File: src/rtl/unsigned_approx_div_16by8_l4.sv
// Sequential unsigned 16/8 restoring divider; the L quotient LSBs are skipped and read as zero.
// Define DIV_REM_OUT_EN to expose the remainder on port r.
module unsigned_approx_div_16by8_l4 #(
    parameter int L = 4
) (
    input  logic        clk,
    input  logic        rst,
    input  logic        in_valid,
    output logic        in_ready,
    input  logic [15:0] z,
    input  logic [7:0]  y,
    output logic        out_valid,
    input  logic        out_ready,
    output logic [7:0]  q,
    output logic        ovf
`ifdef DIV_REM_OUT_EN
    ,
    output logic [7:0]  r
`endif
);

    typedef enum logic [1:0] {
        IDLE,
        CALC,
        DONE
    } state_t;

    localparam logic [2:0] LAST = 3'(L);

    state_t     state;
    logic [7:0] div;
    logic [7:0] zlow;
    logic [7:0] rem;
    logic [2:0] cnt;

    logic [8:0] trial;
    logic       fits;
    logic [7:0] rem_next;

    assign in_ready = (state == IDLE) && !rst;

    // rem < div on entry, so the shifted trial fits in 9 bits and the new remainder fits in 8.
    always_comb begin
        trial    = {rem, zlow[cnt]};
        fits     = trial >= {1'b0, div};
        rem_next = fits ? 8'(trial - {1'b0, div}) : trial[7:0];
    end

    always_ff @(posedge clk) begin
        if (rst) begin
            state     <= IDLE;
            out_valid <= 1'b0;
            q         <= 8'h00;
            ovf       <= 1'b0;
            cnt       <= 3'd0;
            div       <= 8'h00;
            zlow      <= 8'h00;
            rem       <= 8'h00;
`ifdef DIV_REM_OUT_EN
            r         <= 8'h00;
`endif
        end else begin
            case (state)
                IDLE: begin
                    if (in_valid) begin
                        div  <= y;
                        zlow <= z[7:0];
                        rem  <= z[15:8];
                        // A high byte at or above the divisor means the quotient needs more than 8 bits.
                        if (y == 8'h00 || z[15:8] >= y) begin
                            q         <= 8'hFF;
                            ovf       <= 1'b1;
                            out_valid <= 1'b1;
                            state     <= DONE;
`ifdef DIV_REM_OUT_EN
                            r         <= 8'h00;
`endif
                        end else begin
                            q     <= 8'h00;
                            ovf   <= 1'b0;
                            cnt   <= 3'd7;
                            state <= CALC;
                        end
                    end
                end
                CALC: begin
                    rem <= rem_next;
                    if (fits) begin
                        q[cnt] <= 1'b1;
                    end
                    if (cnt == LAST) begin
                        state     <= DONE;
                        out_valid <= 1'b1;
`ifdef DIV_REM_OUT_EN
                        r         <= rem_next;
`endif
                    end else begin
                        cnt <= cnt - 3'd1;
                    end
                end
                DONE: begin
                    if (out_ready) begin
                        out_valid <= 1'b0;
                        state     <= IDLE;
                    end
                end
                default: state <= IDLE;
            endcase
        end
    end

endmodule
File: config.mk
export PLATFORM = asap7
export DESIGN_NAME = unsigned_approx_div_16by8_l4
export DESIGN_NICKNAME = d
export VERILOG_FILES = /design/src/rtl/unsigned_approx_div_16by8_l4.sv
export SDC_FILE = /design/constraint.sdc
export NUM_CORES = 1
export LEC_CHECK = 0
export BUFFER_PORTS_ARGS = -buffer_cell BUFx2_ASAP7_75t_R
export CORE_ASPECT_RATIO = 1.1
export CORE_MARGIN = 0.75
export CORE_UTILIZATION = 45
export CORNER = BC
export CTS_CLUSTER_SIZE = 28
export DETAILED_ROUTE_END_ITERATION = 10
export PLACE_DENSITY = 0.72
export SETUP_SLACK_MARGIN = 2.0
export SYNTH_ARGS = -nofsm -noshare
export SYNTH_HDL_FRONTEND = slang
export SYNTH_SLANG_ARGS = --single-unit
File: constraint.sdc
# times in ps, capacitances in fF
create_clock -name clk -period 310 [get_ports clk]
set_input_delay 15.5 -clock clk [delete_from_list [all_inputs] [get_ports clk]]
set_output_delay 15.5 -clock clk [all_outputs]
set_load 2 [all_outputs]
==> out/metrics.yaml, run 1 <==
antenna_left: 0
overflow: 0
dr.pass1.iters: 3
syn_area_per_cell_um2: 0.121
synthArstFlopShare_pct: 0
hold_violations: 0
place_ws_ps: -2.49
cp-end-kind: "flop"
cts_num_sinks: 39
post-cts-setup-buffers: 0
synthAdderAreaFrac_pct: 2.78
postLayoutCoreUtil_pct: 53.9
cap_violations: 0
num-fill-cells: 487
synth_area_leader_cell: "DFFHQNx1"
drive_gt1_share_pct: 45.1
synth-compound-area-share_pct: 35.1
grt_start_max_net_pins: 26
power_density_nw_per_um2: 18100
root_buffer: "BUFx2"
clkTransAtPathRegs_ps: 28
finalCritPeriodShare_pct: 98.1
synth.top_cells.by_area: "DFFHQNx1 (28%), OA211x2 (7.5%), AO21x1 (6.3%)"
cpPeakStageDelay_ps: 54
area_delta_synth_final_pct: 16.9
layout.nets: 423
path_max_fanout: 6
fin_worst_skew_ps: 3.31
fin_crit_ps: 304
track_usage_pct: 8.84
start_kind: "flop"
setup_viol_count_final: 0
antenna_cells: 0
insertion_delay_ps: 40
gp_congestion: 0.580
grt_setup_unrepaired: "true"
required_ps: 343
leakage_nw: 28.8
arrival_ps: 337
ir_drop_mv: 3.79
whs_ps: 3.75
synth_top_flop_cell: "DFFHQNx1"
slew_violations: 0
synthTopCellsByCount: "INVx1 (44), DFFHQNx1 (39), AO21x1 (29)"
initial_core_util_pct: 46.1
fin_tns_setup_ps: 0
yosys.area_share.simple_pct: 21.4
hold_path.class: "in -> reg"
clockBufferDepth: 2
worstSetupPathType: "reg -> reg"
fmax_ghz: 3.29
cts_tree: "done"
route.detailed.drc: 0
htree_levels: 2
first_iter_violations: 47
multiInputGateArea_um2: 25.5
syn-instance-count: 333
core_um2: 87.7
crit_top_cell: "MAJx2"
worst_slew_margin_rel_pct: 63.7
vias: 3261
yosys.cell_types.count: 35
synth.most_common_cell: "INVx1"
syn_nets: 362
drt_wl_total_um: 856
synth.yosys.seq_area_share_pct: 28.1
yosysTopAreaCellShare_pct: 28.1
cp_cell_sequence: "NAND2x1 > OA211x2 > OA21x2 > OR3x1 > FAx1 > INVx1 > MAJx2 > MAJx2 > MAJx2 > AOI21x1 > XNOR2x2 > OA211x2 > OA31x2"
dpl.hpwl_um: 644
netlist_area_um2: 40.4
synth_xor_xnor_area_share_pct: 3.97
fp.dieH_um: 11.4
fp-row-count: 36
outcome: "finished clean"
io_pins: 39
final-seq-area_um2: 11.4
grt_pass1_vias: 3229
cts-buffers-inserted: 5
fin_total_pwr_mw: 0.857
wire_per_inst_um: 1.83
fin_ws_ps: 5.86
synth_comb_area_leader: "compound AO/OA/AOI/OAI gates"
design.die.area_um2: 121
critPathSlowestCell: "DFFHQNx2"
synth-seq-cells: 39
worst_pin_slew_ps: 116
ys_warn_count: 1
routed_via_density: 6.98
die_x_um: 10.5
io_buffers: 38
grt_pass1_wl_um: 1390
timing repair:
| item | 4_1_cts | 5_1_grt |
|---|---|---|
| endpoints found under the hold margin | 19 | 0 |
| gates resized for setup | 1 | 0 |
| hold buffers | 19 | 0 |
| gates cloned | 0 | 0 |
| pin swaps | 2 | 2 |
| setup endpoints to repair | 2 | 2 |
power breakdown:
group          total (mW)  switching (mW)  internal (mW)
Sequential          0.284          0.0391          0.245
Combinational       0.452           0.225          0.226
Clock               0.121          0.0681         0.0533
Total               0.857           0.332          0.524
state kept, by name (all words and copies together), names as in the netlist:
name / cells
div: 8
ovf: 1
zlow: 8
out_valid: 1
state: 2
rem: 8
q: 8
cnt: 3
cell families (layout without fill, tap and decap cells):
group | Yosys count | after routing
DFF | 39 | 39
and+or+nand+nor | 96 | 96
adders and majority gates | 8 | 8
xor gates and xnor gates | 10 | 10
buffers and inverters | 63 | 125
AOI/OAI and AO/OA | 117 | 117
final cells by class:
cell class	count	share of cell area, %
tap	72	4.44
clock buffer	7	1.51
clock inverter	1	0.154
sequential	39	24.1
inverter	45	4.19
multi-input combinational	231	54.0
timing repair buffer	72	11.6
layer usage:
metal  vias to the layer above  track usage (%)  routed length (µm)
M7                           -                0                   0
M6                           0                0                   0
M5                           0             1.63                  14
M4                          27             1.99                  51
M3                         160             20.8                 464
M2                        1787             17.7                 326
M1                        1287                -                   -
per-stage QoR:
stage          instance area [µm²]  std cells
2_1_floorplan                 40.4        333
3_3_place_gp                  45.1        440
3_5_place_dp                  45.1        440
4_1_cts                       47.3        467
5_1_grt                       47.3        467
6_report                      47.3        467
worst max-delay path: cells and delay by family (launching register included):
| kind | cells | cell delay, ps |
|---|---|---|
| AOI/OAI and AO/OA | 5 | 96 |
| adders and majority gates | 4 | 85 |
| DFF | 1 | 54 |
| and+or+nand+nor | 2 | 30 |
| xor gates and xnor gates | 1 | 23 |
| buffers and inverters | 1 | 9 |
cell usage in the layout (no fill, tap or decap), drive strengths merged, types with 6 or more instances in the layout:
master,n
OR2,8
AND2,14
AOI21,7
XNOR2,9
AO21,29
OA211,26
NOR2,9
NAND2,27
MAJ,7
AND3,15
BUF,79
AOI211,6
DFFHQN,39
OR3,14
INV,46
OAI21,8
OA21,20
path summary, 6_finish.rpt:
path | depth (start not counted) | slack (ps) | endpoint | startpoint
setup / recovery | 13 | 6 | rem[6]$_SDFFE_PP0P_ | cnt[0]$_SDFFE_PP0P_
hold / removal | 3 | 4 | rem[1]$_SDFFE_PP0P_ | z[9]
setup reg to reg | 13 | 6 | rem[6]$_SDFFE_PP0P_ | cnt[0]$_SDFFE_PP0P_
hold reg to reg | 1 | 37 | ovf$_SDFFE_PP0P_ | ovf$_SDFFE_PP0P_
No activity file was read; power rests on OpenSTA's default activity.
==> inputs of run 2 (changes only) <==
PLACE_DENSITY = 0.69   (was 0.72)
clock period = 280 ps   (was 310 ps; I/O delays follow)
==> run 2 against run 1 <==
  * The run now ends with setup timing unresolved
  * Sequential power up 8.5%
  * First-iteration DRC count down 36%
  * Final area up 2.6%
  * Register-to-register slack worse by 22 ps
  * Non-clock buffer count up 9
  * Largest cell class unchanged
  * Largest power group unchanged
==> out/metrics.yaml, run 2 (synthesis results as in run 1) <==
arrival_ps: 334  # -3 ps
grt_setup_unrepaired: "true"
drt_wl_total_um: 849  # -0.82%
setup_viol_count_final: 2  # +2
drive_gt1_share_pct: 46.5  # +1.5 points
cts_tree: "done"
cts_num_sinks: 39  # unchanged
insertion_delay_ps: 41  # about the same
fp.dieH_um: 11.4  # unchanged
routed_via_density: 6.72  # -3.7%
antenna_left: 0  # unchanged
fin_tns_setup_ps: -31.1  # -31.1 ps
gr-usage-m3_pct: 20.4  # -0.40 points
cp-end-kind: "flop"
ir_drop_mv: 4.85  # +28%
num-fill-cells: 469  # -3.7%
clockBufferDepth: 2  # unchanged
p_sw_mw: 0.368  # +11%
io_buffers: 38  # unchanged
finalCritPeriodShare_pct: 106  # +7.5 points
hold_depth: 3  # unchanged
path_max_fanout: 6  # unchanged
final_cell_area_um2: 48.5  # +2.6%
wire_per_inst_um: 1.78  # -2.7%
fin_total_pwr_mw: 0.999  # +17%
multiInputGateArea_um2: 25.7  # +0.46%
slew_violations: 0  # unchanged
gp_congestion: 0.601  # +3.7%
swShare_pct: 36.9  # -1.9 points
grt.busiest_layer: "M3"
violations: "setup timing"
hold_violations: 0  # unchanged
dpl.hpwl_um: 661  # +2.6%
hold_path.class: "in -> reg"
start_kind: "flop"
fin_ws_ps: -15.7  # -21.5 ps
worst_slew_margin_rel_pct: 64.4  # +0.71 points
grt_pass1_wl_um: 1420  # +1.9%
place_ws_ps: -21.5  # -19.0 ps
area_delta_synth_final_pct: 19.9
worstSetupPathType: "reg -> reg"
fp-row-count: 36  # unchanged
required_ps: 319  # -25 ps
fmax_ghz: 3.38  # +2.9%
route.detailed.drc: 0  # unchanged
seqPwrFrac_pct: 30.9  # -2.2 points
r2r_cells: 13  # unchanged
grt_start_max_net_pins: 28  # +7.7%
placed_area_um2: 45.9  # +1.7%
layout.nets: 432  # +2.1%
dr.pass1.iters: 4  # +1
antenna_cells: 0  # unchanged
worst_pin_slew_ps: 114  # -2.27 ps
fin_worst_skew_ps: 4.51  # +1.20 ps
vias: 3200  # -1.9%
initial_core_util_pct: 46.1  # unchanged
mostFrequentLayoutCells: "BUFx2 (63), INVx1 (44), DFFHQNx1 (38), AO21x1 (29), NAND2x1 (27)"
clkTransAtPathRegs_ps: 29  # about the same
design.die.area_um2: 121  # unchanged
outcome: "complete, but fails checks"
htree_levels: 2  # unchanged
io_pins: 39  # unchanged
cap_violations: 0  # unchanged
m2_usage_pct: 18.6  # +0.89 points
cts-buffers-inserted: 5  # unchanged
grt_pass1_vias: 3173  # -1.7%
root_buffer: "BUFx2"
core_um2: 87.7  # unchanged
combPwrFrac_pct: 51.5  # -1.2 points
die_x_um: 10.5  # unchanged
leakage_nw: 30.3  # +4.9%
final_common_cell: "BUFx2"
power_density_nw_per_um2: 20600  # +14%
first_iter_violations: 30  # -36%
track_usage_pct: 8.99  # +0.14 points
final-seq-area_um2: 11.4  # unchanged
fin_crit_ps: 296  # -8.46 ps
overflow: 0  # unchanged
grtUsagem4_pct: 1.75  # -0.24 points
postLayoutCoreUtil_pct: 55.3  # +1.4 points
power_frac_clock_pct: 17.6  # +3.4 points
intPower_mw: 0.630  # +20%
==> run 2: cell count changes in the layout (fill, tap and decap cells not counted) <==
cell,previous run,this run
AND3x1,15,14
BUFx2,62,63
BUFx3,15,24
BUFx24,0,1
INVx3,1,0
AND3x4,0,1
BUFx4f,1,0
==> run 2: layout make-up <==
cell class	count	share of cell area [%]
inverter	45	4.09
multi-input combinational	231	52.9
timing repair buffer	81	12.9
sequential	39	23.5
clock buffer	8	2.29
tap	72	4.33
==> run 2: power by group through the flow <==
| stage | combinational, mW | sequential [mW] | clock, mW |
|---|---|---|---|
| global placement | 0.502 | 0.316 | 0 |
| detailed placement | 0.506 | 0.316 | 0 |
| finish | 0.515 | 0.308 | 0.176 |
| floorplan | 0.433 | 0.311 | 0 |
| global route | 0.538 | 0.311 | 0.184 |
| CTS | 0.515 | 0.308 | 0.177 |
==> run 2: repair_timing <==
action,CTS,global route
hold buffers,19,0
setup buffers,1,1
gates resized for setup,1,1
hold endpoints to repair,20,0
endpoints found under the setup margin,2,3
pin swaps,0,3
==> run 2: critical path: stages (launching register included) <==
cell and delay (ps):
DFFHQNx2 54, NAND2x1 7, OA211x2 27, OA21x2 19, OR3x1 22, FAx1 21
INVx1 9, MAJx2 19, MAJx2 20, XNOR2x2 20, AND3x1 13, AO31x2 15
OR4x1 24, OA211x2 25
==> run 2: final timing paths <==
kind,start,slack [ps],endpoint
setup / recovery,cnt[0]$_SDFFE_PP0P_,-16,rem[4]$_SDFFE_PP0P_
hold / removal,z[9],0.7,rem[1]$_SDFFE_PP0P_
setup reg to reg,cnt[0]$_SDFFE_PP0P_,-16,rem[4]$_SDFFE_PP0P_
hold reg to reg,ovf$_SDFFE_PP0P_,38,ovf$_SDFFE_PP0P_
==> run 2: metrics by stage <==
step	hold slack, ps	instances
floorplan	20.8	333
global placement	36.0	449
detailed placement	36.3	449
CTS	0.181	477
global route	0.0849	476
finish	0.681	476
==> run 2: metal layers <==
metal / routed length, µm / vias to the layer above
M7: 0 / -
M4: 54 / 34
M2: 299 / 1715
M3: 469 / 146
M6: 0 / 0
M1: - / 1305
M5: 27 / 0
==> inputs of run 3 (changes only) <==
SETUP_SLACK_MARGIN = 15.0   (was 2.0)
==> run 3 against run 2 <==
  * The run still ends with setup timing unresolved
  * Sequential share of layout area shrank 0.16 points
  * First-iteration DRC count grew 70%
  * Largest cell class unchanged
  * Clock-buffer cell count is the same
  * Fmax is essentially flat
  * Register-to-register slack is essentially flat
==> out/metrics.yaml, run 3 (synthesis results as in run 1) <==
fmax_ghz: 3.38  # about the same
fin_worst_skew_ps: 4.35  # -0.156 ps
r2r_cells: 13  # unchanged
drt_wl_total_um: 852  # +0.35%
initial_core_util_pct: 46.1  # unchanged
grt_pass1_vias: 3174  # +0.032%
hold_depth: 3  # unchanged
area_delta_synth_final_pct: 20.8
hold_violations: 0  # unchanged
arrival_ps: 329  # -5 ps
fin_tns_setup_ps: -42.4  # -11.3 ps
place_ws_ps: -21.5  # unchanged
antenna_cells: 0  # unchanged
clockBufferDepth: 2  # unchanged
worst_slew_margin_rel_pct: 64.2  # -0.20 points
track_usage_pct: 9.00  # +0.012 points
final_cells: 479  # +0.63%
whs_ps: 0.447  # -0.234 ps
vias: 3244  # +1.4%
wl_m3_um: 465  # -0.85%
r2r-end: "rem[6]$_SDFFE_PP0P_"
fin_total_pwr_mw: 1.01  # +0.70%
antenna_left: 0  # unchanged
outcome: "complete, but fails checks"
grt_setup_unrepaired: "true"
violations: "setup timing"
worstSetupPathType: "reg -> reg"
insertion_delay_ps: 41  # about the same
dpl.hpwl_um: 661  # unchanged
gp_congestion: 0.601  # unchanged
drive_gt1_share_pct: 47.4  # +0.89 points
route.detailed.drc: 0  # unchanged
drt-m2-wl_um: 305  # +2.0%
overflow: 0  # unchanged
slew_violations: 0  # unchanged
fp.dieH_um: 11.4  # unchanged
startpoint: "cnt[0]$_SDFFE_PP0P_"
htree_levels: 2  # unchanged
io_pins: 39  # unchanged
layout.nets: 435  # +0.69%
dr.pass1.iters: 4  # unchanged
cts-buffers-inserted: 5  # unchanged
num-fill-cells: 466  # -0.64%
core_um2: 87.7  # unchanged
finalCritPeriodShare_pct: 106  # about the same
grt_pass1_wl_um: 1420  # about the same
root_buffer: "BUFx2"
fin_crit_ps: 296  # +0.0449 ps
placed_area_um2: 45.9  # unchanged
final_common_cell: "BUFx2"
top_layer_used: "M5"
first_iter_violations: 51  # +70%
leakage_nw: 30.6  # +1.0%
setup_viol_count_final: 3  # +1
min_from: "z[9]"
place_inst: 449  # unchanged
routed_via_density: 6.77  # +0.74%
die_x_um: 10.5  # unchanged
fp-row-count: 36  # unchanged
dr_wl_m4_um: 53  # -1.9%
mostFrequentLayoutCells: "BUFx2 (63), INVx1 (44), DFFHQNx1 (38), AO21x1 (28), BUFx3 (27)"
design.die.area_um2: 121  # unchanged
ir_drop_mv: 4.85  # about the same
wire_per_inst_um: 1.78  # -0.28%
r2r-start: "cnt[0]$_SDFFE_PP0P_"
cts_tree: "done"
cap_violations: 0  # unchanged
final_cell_area_um2: 48.8  # +0.69%
start_kind: "flop"
power_density_nw_per_um2: 20600  # about the same
r2r_setup_slack_ps: -16  # about the same
cp-end-kind: "flop"
postLayoutCoreUtil_pct: 55.7  # +0.38 points
path_max_fanout: 6  # unchanged
cts_num_sinks: 39  # unchanged
io_buffers: 38  # unchanged
fin_ws_ps: -15.7  # -0.0449 ps
worst_pin_slew_ps: 114  # +0.626 ps
required_ps: 313  # -5 ps
hold_end: "rem[1]$_SDFFE_PP0P_"
hold_path.class: "in -> reg"
clkTransAtPathRegs_ps: 29  # about the same
grt_start_max_net_pins: 28  # unchanged
run 3: worst max-delay path by stage:
stage	endpoint	slack, ps
final	rem[6]$_SDFFE_PP0P_	-16
after global routing	rem[4]$_SDFFE_PP0P_	-24
after CTS	rem[6]$_SDFFE_PP0P_	-15
after detailed placement	rem[4]$_SDFFE_PP0P_	-21
after global placement	rem[4]$_SDFFE_PP0P_	-19
after floorplan	rem[4]$_SDFFE_PP0P_	-20
run 3: worst max-delay path, cell delays in order (launching register included):
cell,delay [ps]
DFFHQNx2,54
NAND2x1,7
OA211x2,27
OA21x2,19
OR3x1,22
FAx1,20
INVx1,9
MAJx2,19
MAJx2,20
MAJx2,20
AOI21x1,10
XNOR2x2,23
OA211x2,20
OA31x2,18
run 3: power breakdown:
part	internal, mW	switching (mW)
clock	0.100	0.0756
combinational	0.264	0.258
sequential	0.271	0.0374
total	0.635	0.371
run 3: routing by layer:
layer | global-route usage [%] | vias to the layer above
M7 | 0 | -
M6 | 0 | 0
M5 | 2.24 | 0
M4 | 1.75 | 34
M3 | 20.4 | 169
M2 | 18.7 | 1730
M1 | - | 1311
run 3: layout make-up:
cell class	instances	area, µm²	area share (%)
clock buffers	8	1.11	2.27
inverters	45	1.98	4.06
multi-input cells	231	25.7	52.7
flip-flops and latches	39	11.4	23.3
well taps	72	2.10	4.30
repair buffers	84	6.52	13.3
run 3: repair_timing:
item / in CTS / in global routing
pin swaps: 3 / 0
endpoints found under the setup margin: 8 / 11
hold endpoints to repair: 20 / 0
resized for setup: 2 / 2
setup buffers: 2 / 1
hold buffers: 19 / 0
